==> config.mk <==
export PLATFORM = ihp-sg13g2
export DESIGN_NAME = memory_requester
export DESIGN_NICKNAME = d
export VERILOG_FILES = /design/src/rtl/memory_requester.sv
export SDC_FILE = /design/constraint.sdc
export NUM_CORES = 1
export LEC_CHECK = 0
export BUFFER_PORTS_ARGS = -buffer_cell sg13g2_buf_4
export CAP_MARGIN = 25
export CORE_AREA = 18 18 238 241
export CTS_CLUSTER_DIAMETER = 80
export CTS_CLUSTER_SIZE = 7
export DETAILED_ROUTE_END_ITERATION = 12
export DIE_AREA = 0 0 256 259
export PLACE_DENSITY = 0.87
export SLEW_MARGIN = 20
export SYNTH_ARGS = -nofsm -noshare
export SYNTH_HDL_FRONTEND = slang
export SYNTH_SLANG_ARGS = --single-unit
==> constraint.sdc <==
create_clock -name i_clk -period 1.9 [get_ports i_clk]
set_clock_uncertainty 0.2 [all_clocks]
set_input_delay 0 -clock i_clk [delete_from_list [all_inputs] [get_ports i_clk]]
set_output_delay 0 -clock i_clk [all_outputs]
set_load 0.02 [all_outputs]
==> src/rtl/memory_requester.sv <==
// CPU-side initiator for the DDR2 controller send/receive handshake: takes one
// cache-line request, drives it to the controller and returns the captured line.
module memory_requester #(
    parameter int TIMEOUT_CYCLES = 4096,
    parameter int CNT_W          = 16
) (
    input  logic         i_clk,
    input  logic         i_rst,
    input  logic         i_req_valid,
    output logic         o_req_ready,
    input  logic         i_req_we,
    input  logic [22:0]  i_req_addr,
    input  logic [15:0]  i_req_strb,
    input  logic [127:0] i_req_data,
    output logic         o_rsp_valid,
    input  logic         i_rsp_ready,
    output logic         o_rsp_we,
    output logic [127:0] o_rsp_data,
    output logic         o_en,
    output logic         o_we,
    output logic [22:0]  o_addr,
    output logic [15:0]  o_strb,
    output logic [127:0] o_data,
    input  logic         i_rcv,
    input  logic         i_done,
    input  logic [127:0] i_data,
    output logic         o_ack,
    output logic         o_busy,
    output logic         o_timeout
);

    typedef enum logic [1:0] {IDLE, SEND, WAIT, RSP} state_e;

    localparam logic [CNT_W-1:0] TO_LIMIT = CNT_W'(TIMEOUT_CYCLES);

    state_e         state_q;
    logic           en_q, we_q, ack_q, rsp_valid_q, rsp_we_q, timeout_q;
    logic [22:0]    addr_q;
    logic [15:0]    strb_q;
    logic [127:0]   data_q, rsp_data_q;
    logic           rcv_low_q, done_seen_q, done_cmp_q;
    logic [CNT_W-1:0] cnt_q;

    logic           active, capture, cnt_run;
    logic           rcv_low_d, done_cmp_d;
    logic [CNT_W-1:0] cnt_d;

    // Completion flags are evaluated with this cycle's inputs so RSP is entered
    // on the same edge that observes the last of the two handshake releases.
    always_comb begin
        active     = (state_q == SEND) || (state_q == WAIT);
        capture    = active && i_done && !done_seen_q;
        rcv_low_d  = rcv_low_q || ((state_q == WAIT) && !i_rcv);
        done_cmp_d = done_cmp_q || (ack_q && !i_done);
        cnt_run    = active && !done_seen_q && (cnt_q != '1);
        cnt_d      = cnt_run ? cnt_q + CNT_W'(1) : cnt_q;
    end

    always_ff @(posedge i_clk) begin
        if (i_rst) begin
            state_q     <= IDLE;
            en_q        <= 1'b0;
            we_q        <= 1'b0;
            addr_q      <= '0;
            strb_q      <= '0;
            data_q      <= '0;
            ack_q       <= 1'b0;
            rsp_valid_q <= 1'b0;
            rsp_we_q    <= 1'b0;
            rsp_data_q  <= '0;
            timeout_q   <= 1'b0;
            rcv_low_q   <= 1'b0;
            done_seen_q <= 1'b0;
            done_cmp_q  <= 1'b0;
            cnt_q       <= '0;
        end else begin
            cnt_q <= cnt_d;
            if ((TIMEOUT_CYCLES != 0) && cnt_run && (cnt_d == TO_LIMIT))
                timeout_q <= 1'b1;
            unique case (state_q)
                IDLE: begin
                    if (i_req_valid) begin
                        we_q        <= i_req_we;
                        addr_q      <= i_req_addr;
                        strb_q      <= i_req_strb;
                        data_q      <= i_req_data;
                        en_q        <= 1'b1;
                        rcv_low_q   <= 1'b0;
                        done_seen_q <= 1'b0;
                        done_cmp_q  <= 1'b0;
                        cnt_q       <= '0;
                        state_q     <= SEND;
                    end
                end
                SEND, WAIT: begin
                    if (capture) begin
                        rsp_data_q  <= i_data;
                        ack_q       <= 1'b1;
                        done_seen_q <= 1'b1;
                    end else if (ack_q && !i_done) begin
                        ack_q      <= 1'b0;
                        done_cmp_q <= 1'b1;
                    end
                    rcv_low_q <= rcv_low_d;
                    if (state_q == SEND) begin
                        if (i_rcv) begin
                            en_q    <= 1'b0;
                            state_q <= WAIT;
                        end
                    end else if (rcv_low_d && done_cmp_d) begin
                        rsp_valid_q <= 1'b1;
                        rsp_we_q    <= we_q;
                        state_q     <= RSP;
                    end
                end
                RSP: begin
                    if (i_rsp_ready) begin
                        rsp_valid_q <= 1'b0;
                        state_q     <= IDLE;
                    end
                end
                default: state_q <= IDLE;
            endcase
        end
    end

    assign o_req_ready = (state_q == IDLE);
    assign o_busy      = (state_q != IDLE);
    assign o_en        = en_q;
    assign o_we        = we_q;
    assign o_addr      = addr_q;
    assign o_strb      = strb_q;
    assign o_data      = data_q;
    assign o_ack       = ack_q;
    assign o_rsp_valid = rsp_valid_q;
    assign o_rsp_we    = rsp_we_q;
    assign o_rsp_data  = rsp_data_q;
    assign o_timeout   = timeout_q;

endmodule

# Yosys cells after proc, flatten, opt, wreduce, memory -nomap -nowiden
# Cells that the tools add are included.
# totals
latch_bits	0
mem_bits_rw	0
output_inout_bits	303
register_bits	322
mem_count	0
mem_bits_ro	0
# classes
n_bitwise	1
shifts	0
muxes	26
magnitude_cmp	0
multipliers	0
div	0
n_reduce_logical	30
add_sub_neg	1
n_eq_ne	16
# op_table
cell	n
$mux W16	3
$ne A2 B2 Y1 const B	9
$add A16 B1 Y16 const B	1
$eq A16 B13 Y1 const B	1
$ne A16 B16 Y1 const B	1
$reduce_and A4 Y1	4
$mux W1	12
$mux W2	5
$pmux W1 S2	5
$logic_and A1 B1 Y1	8
$reduce_and A2 Y1	4
$reduce_bool A2 Y1	4
$ne A3 B3 Y1 const B	2
$pmux W2 S3	1
$reduce_and A3 Y1	2
$eq A2 B2 Y1 const B	2
$logic_not A1 Y1	3
$logic_or A1 B1 Y1	3
$eq A2 B1 Y1 const B	1
$logic_not A2 Y1	1
$reduce_or A2 Y1	1
$not A1 Y1	1

# Logic depth before layout (Yosys ltp)
# logic_depth
depth_word	7
ltp_mapped	10
mapped_depth_nobuf	6

# Worst setup path before layout
# No wires, ideal clock.
# synth_path
path_kind	register to register
startpoint	register state_q[1]
endpoint	register cnt_q[11]
path_stages_with_launch	7
required_time_ns	1.578
setup_time_ns	0.122
period_less_slack_ns	1.318
arrival_ns	0.996
slack_ns	0.582
cell_sequence	dfrbpq_1 -> buf_16 -> xor2_1 -> nand3b_1 -> buf_4 -> nor4_1 -> mux2_1
# synth_between
elab_chain_len	7
# synth_rtl
item	line_no	source
start: declaration	36	state_e state_q;
start signal: assignment	61	state_q <= IDLE;
start signal: assignment	92	state_q <= SEND;
start signal: assignment	108	state_q <= WAIT;
$eq A2 B1 Y1 / $eq A2 B2 Y1 (equally long branches)	51	active = (state_q == SEND) || (state_q == WAIT);
$logic_or A1 B1 Y1	51	
$logic_and A1 B1 Y1 (2 in a row)	55	cnt_run = active && !done_seen_q && (cnt_q != '1);
$mux W16	56	cnt_d = cnt_run ? cnt_q + CNT_W'(1) : cnt_q;
$mux W16	82	if (i_req_valid) begin
$mux W16 *	80	unique case (state_q)
end signal: assignment	77	cnt_q <= cnt_d;
end: declaration	42	logic [CNT_W-1:0] cnt_q;
# Every way passes the cells marked *; elsewhere a longest branch is shown, timed or not.
# A chain may end at the register's enable or synchronous reset.

# Worst setup path after layout
# layout_path
startpoint	register state_q[0]
endpoint	register rsp_data_q[14] (netlist: o_rsp_data[14])
# layout_between
elab_chain_len	5
# layout_rtl
item	line_no	source
$eq A2 B1 Y1 / $eq A2 B2 Y1 (equally long branches)	51, 80	
$logic_or A1 B1 Y1	51	
$logic_and A1 B1 Y1 (2 in a row)	52	capture = active && i_done && !done_seen_q;
$reduce_and A2 Y1 (no source line) *	-	
end signal: assignment	97	rsp_data_q <= i_data;
end: declaration	40	logic [127:0] data_q, rsp_data_q;
# Marked as above.

==> impl_results.md <==
* Clk sinks at 322
* CP Class: reg2reg
* YS warnings at 1
* Reg clk slew, reported paths at 0.03 ns
* Fmax at 540.3 MHz
* Total wire length at 110200 um
* Root buf cell: buf_8
* I/O pin count at 605
* DP HPWL at 60470 um
* Pwr dens at 428.0 nW/um^2
* Core Footprint at 48090 sq um
* Most frequent cells after synthesis: 601 x nand2_1, 322 x dfrbpq_1, 313 x a21oi_1
* DR WL Metal3 at 42680 um
* Seq/Total Area, Yosys at 0.6138
* Yosys cell types at 35
* Final Power at 18.88 mW
* Total congestion overflow at 0
* Synth top area share at 0.6138
* RSZ-0062 raised after global routing: no
* Vias per inst at 6.403
* Share of layout cells above drive strength 1 at 0.2429
* Drt pass-1 iters at 5
* Largest net degree at the start of global routing at 9
* Routed WL per cell at 39.04 um
* CP startpoint kind: flip-flop
* Metal3 global-route usage at 0.2865
* Final max-slew violation count at 0
* Slew headroom at 0.8425
* Longest Clk Path Bufs at 3
* Compound-cell area share of the yosys netlist at 0.1170
* Initial DRC Count at 1956
* Grt peak-use layer: Metal2
* Vias in the first global route at 17240
* GRT Util Overall at 0.2132
* Mapped Cells at 1460
* Die height at 259 um
* Largest area contributor in the synthesized netlist: dfrbpq_1
* Worst Hold Class: in2reg
* Vias at 18080
* Diodes inserted at 0
* Multiplexer share of the synthesized area at 0.004942
* Count leader, synth: nand2_1
* Worst-Margin Slew at 0.3949 ns
* Final worst path period need at 1.851 ns
* Total Die Area at 66300 sq um
* CTS buffer count at 55
* Residual DRC at 0
* Die width at 256 um
* Yosys reg bits at 322
* Worst skew pair latency at 0.31 ns
* Tap cells at 0
* Syn Area/Cell at 17.60 sq um
* Element type at the critical path end: flip-flop
* Max-fanout violation count at 0
* Dominant cells by area after synthesis: dfrbpq_1 61%, nand2_1 17%, a21oi_1 11%
* Layout area overhead at 71.67%
* Final Hold Vio Count at 0
* CTS tree: done
* Htree depth at 3
* Final instance area at 44120 sq um
* Net count, final at 3126
* Detail Route Antenna Nets at 0
* Port buffer count at 604
* First-pass GRT wire length at 154500 um
* Grt Metal2 use at 0.5521
* Hold WS at 0.04255 ns
* Initial Util at 0.5344
* Combinational family with the most area after synthesis: simple AND/OR/NAND/NOR gates
* Final core area utilization at 0.9174
* Metal4 wire len at 15040 um
* Critical Path Fanout Max at 7
* GR Util Metal4 at 0.04722
* Rows at 58
* Simple-gate share of the synthesized area at 0.1961
* Initial antenna violation count at 0
* Crit path DAT at 1.83 ns
* Max rail drop VDD at 15.94 mV
* Lkg Pwr at 805.7 nW
* Status: finished, final reports clean
* Area after DPL at 36500 sq um
* # Max-Cap Violations at 0
* Worst Path Required at 1.88 ns
* Top_reg_cell synth: dfrbpq_1
* Endpoints failing setup at 0
* XOR/XNOR share of the synthesized area at 0.001130
* Wl on Metal2 at 51860 um
* Fin Setup TNS at 0 ns
* Post-synthesis cell area at 25700 sq um
* Final period util at 0.9742
* GP Congestion at 0.6375
## power by group
| group | internal, mW | switching (mW) | total [mW] |
|---|---|---|---|
| sequential | 9.71 | 0.212 | 9.92 |
| combinational | 1.28 | 1.41 | 2.70 |
| clock | 4.00 | 2.26 | 6.26 |
| total | 15.0 | 3.89 | 18.9 |
## metal layers
| layer | vias to the layer above | share of wire |
|---|---|---|
| Metal1 | 7427 | - |
| Metal2 | 8844 | 0.47 |
| Metal3 | 1766 | 0.39 |
| Metal4 | 46 | 0.14 |
| Metal5 | - | 0.0060 |
## critical path: stages (launching register included)
cell           delay [ns]
dfrbpq_2             0.25
xor2_1               0.13
buf_2                0.12
and3_1               0.18
buf_8                0.11
buf_1                0.11
nand2_1              0.11
dlygate4sd3_1        0.42
a21oi_1              0.10
## layout make-up
| type | count | area, sq um |
|---|---|---|
| clock buffer | 57 | 2390 |
| timing repair buffer | 1100 | 15330 |
| multi-input combinational | 1010 | 8203 |
| fill | 1002 | 3974 |
| sequential | 322 | 15780 |
| inverter | 13 | 79.83 |
| tie | 322 | 2337 |
## kinds of logic (layout without fill, tap and decap cells)
kind of cell | Yosys count | after routing
multiplexers | 7 | 7
flip-flops | 322 | 322
AO/OA/AOI/OAI | 329 | 329
other | 1 | 322
buffers and inverters | 127 | 1170
XOR/XNOR | 2 | 2
AND/OR/NAND/NOR | 672 | 672
## per-stage QoR
step                cells  setup slack, ns
finish               2824          0.04901
global placement     2446           0.2828
CTS                  2821          0.01581
detailed placement   2446           0.1611
floorplan            1781           0.5823
global route         2824         0.003278
## state kept, by name (all words and copies together) (netlist names), 2 cells and up
register / cells
o_addr: 23
o_strb: 16
o_data: 128
o_rsp_data: 128
cnt_q: 16
state_q: 2
## cell usage in the layout, fill, tap and decap left out, types with 2 or more instances in the layout
master         netlist  layout
a21o_1               2       2
nor3_2               2       2
inv_2                2       2
nor2b_1              2       2
and3_1               2       2
buf_1               36     162
tiehi                1     322
nand3_1              7       7
a21oi_1            313     313
nand4_1              6       6
nor2_1              20      20
nand2b_1             3       3
dlygate4sd3_1        0     318
dfrbpq_2             0       2
nor3_1               8       8
nor4_1               3       3
and2_1               9       9
nand3b_1             3       3
a22oi_1              2       2
mux2_1               7       7
buf_2               20      10
dfrbpq_1           322     320
buf_4               26     608
nand2_1            601     601
inv_1               11      10
buf_8               29      11
a221oi_1             2       2
o21ai_1             10      10
buf_16               3      48
## what timing repair did
item / CTS / global route
hold endpoints to repair: 322 / 0
hold buffers: 318 / 0
resized for setup: 0 / 6
setup buffers: 0 / 3
endpoints found under the setup margin: 0 / 96
## worst paths after layout
| kind | startpoint | to | slack [ns] | cells past startpoint |
|---|---|---|---|---|
| max | state_q[0] | o_rsp_data[14] | 0.05 | 8 |
| min | i_req_data[21] | o_data[21] | 0.04 | 4 |
| max reg2reg | state_q[0] | o_rsp_data[14] | 0.05 | 8 |
| min reg2reg | o_timeout | o_timeout | 0.10 | 2 |
(Power assumes the default switching activity.)
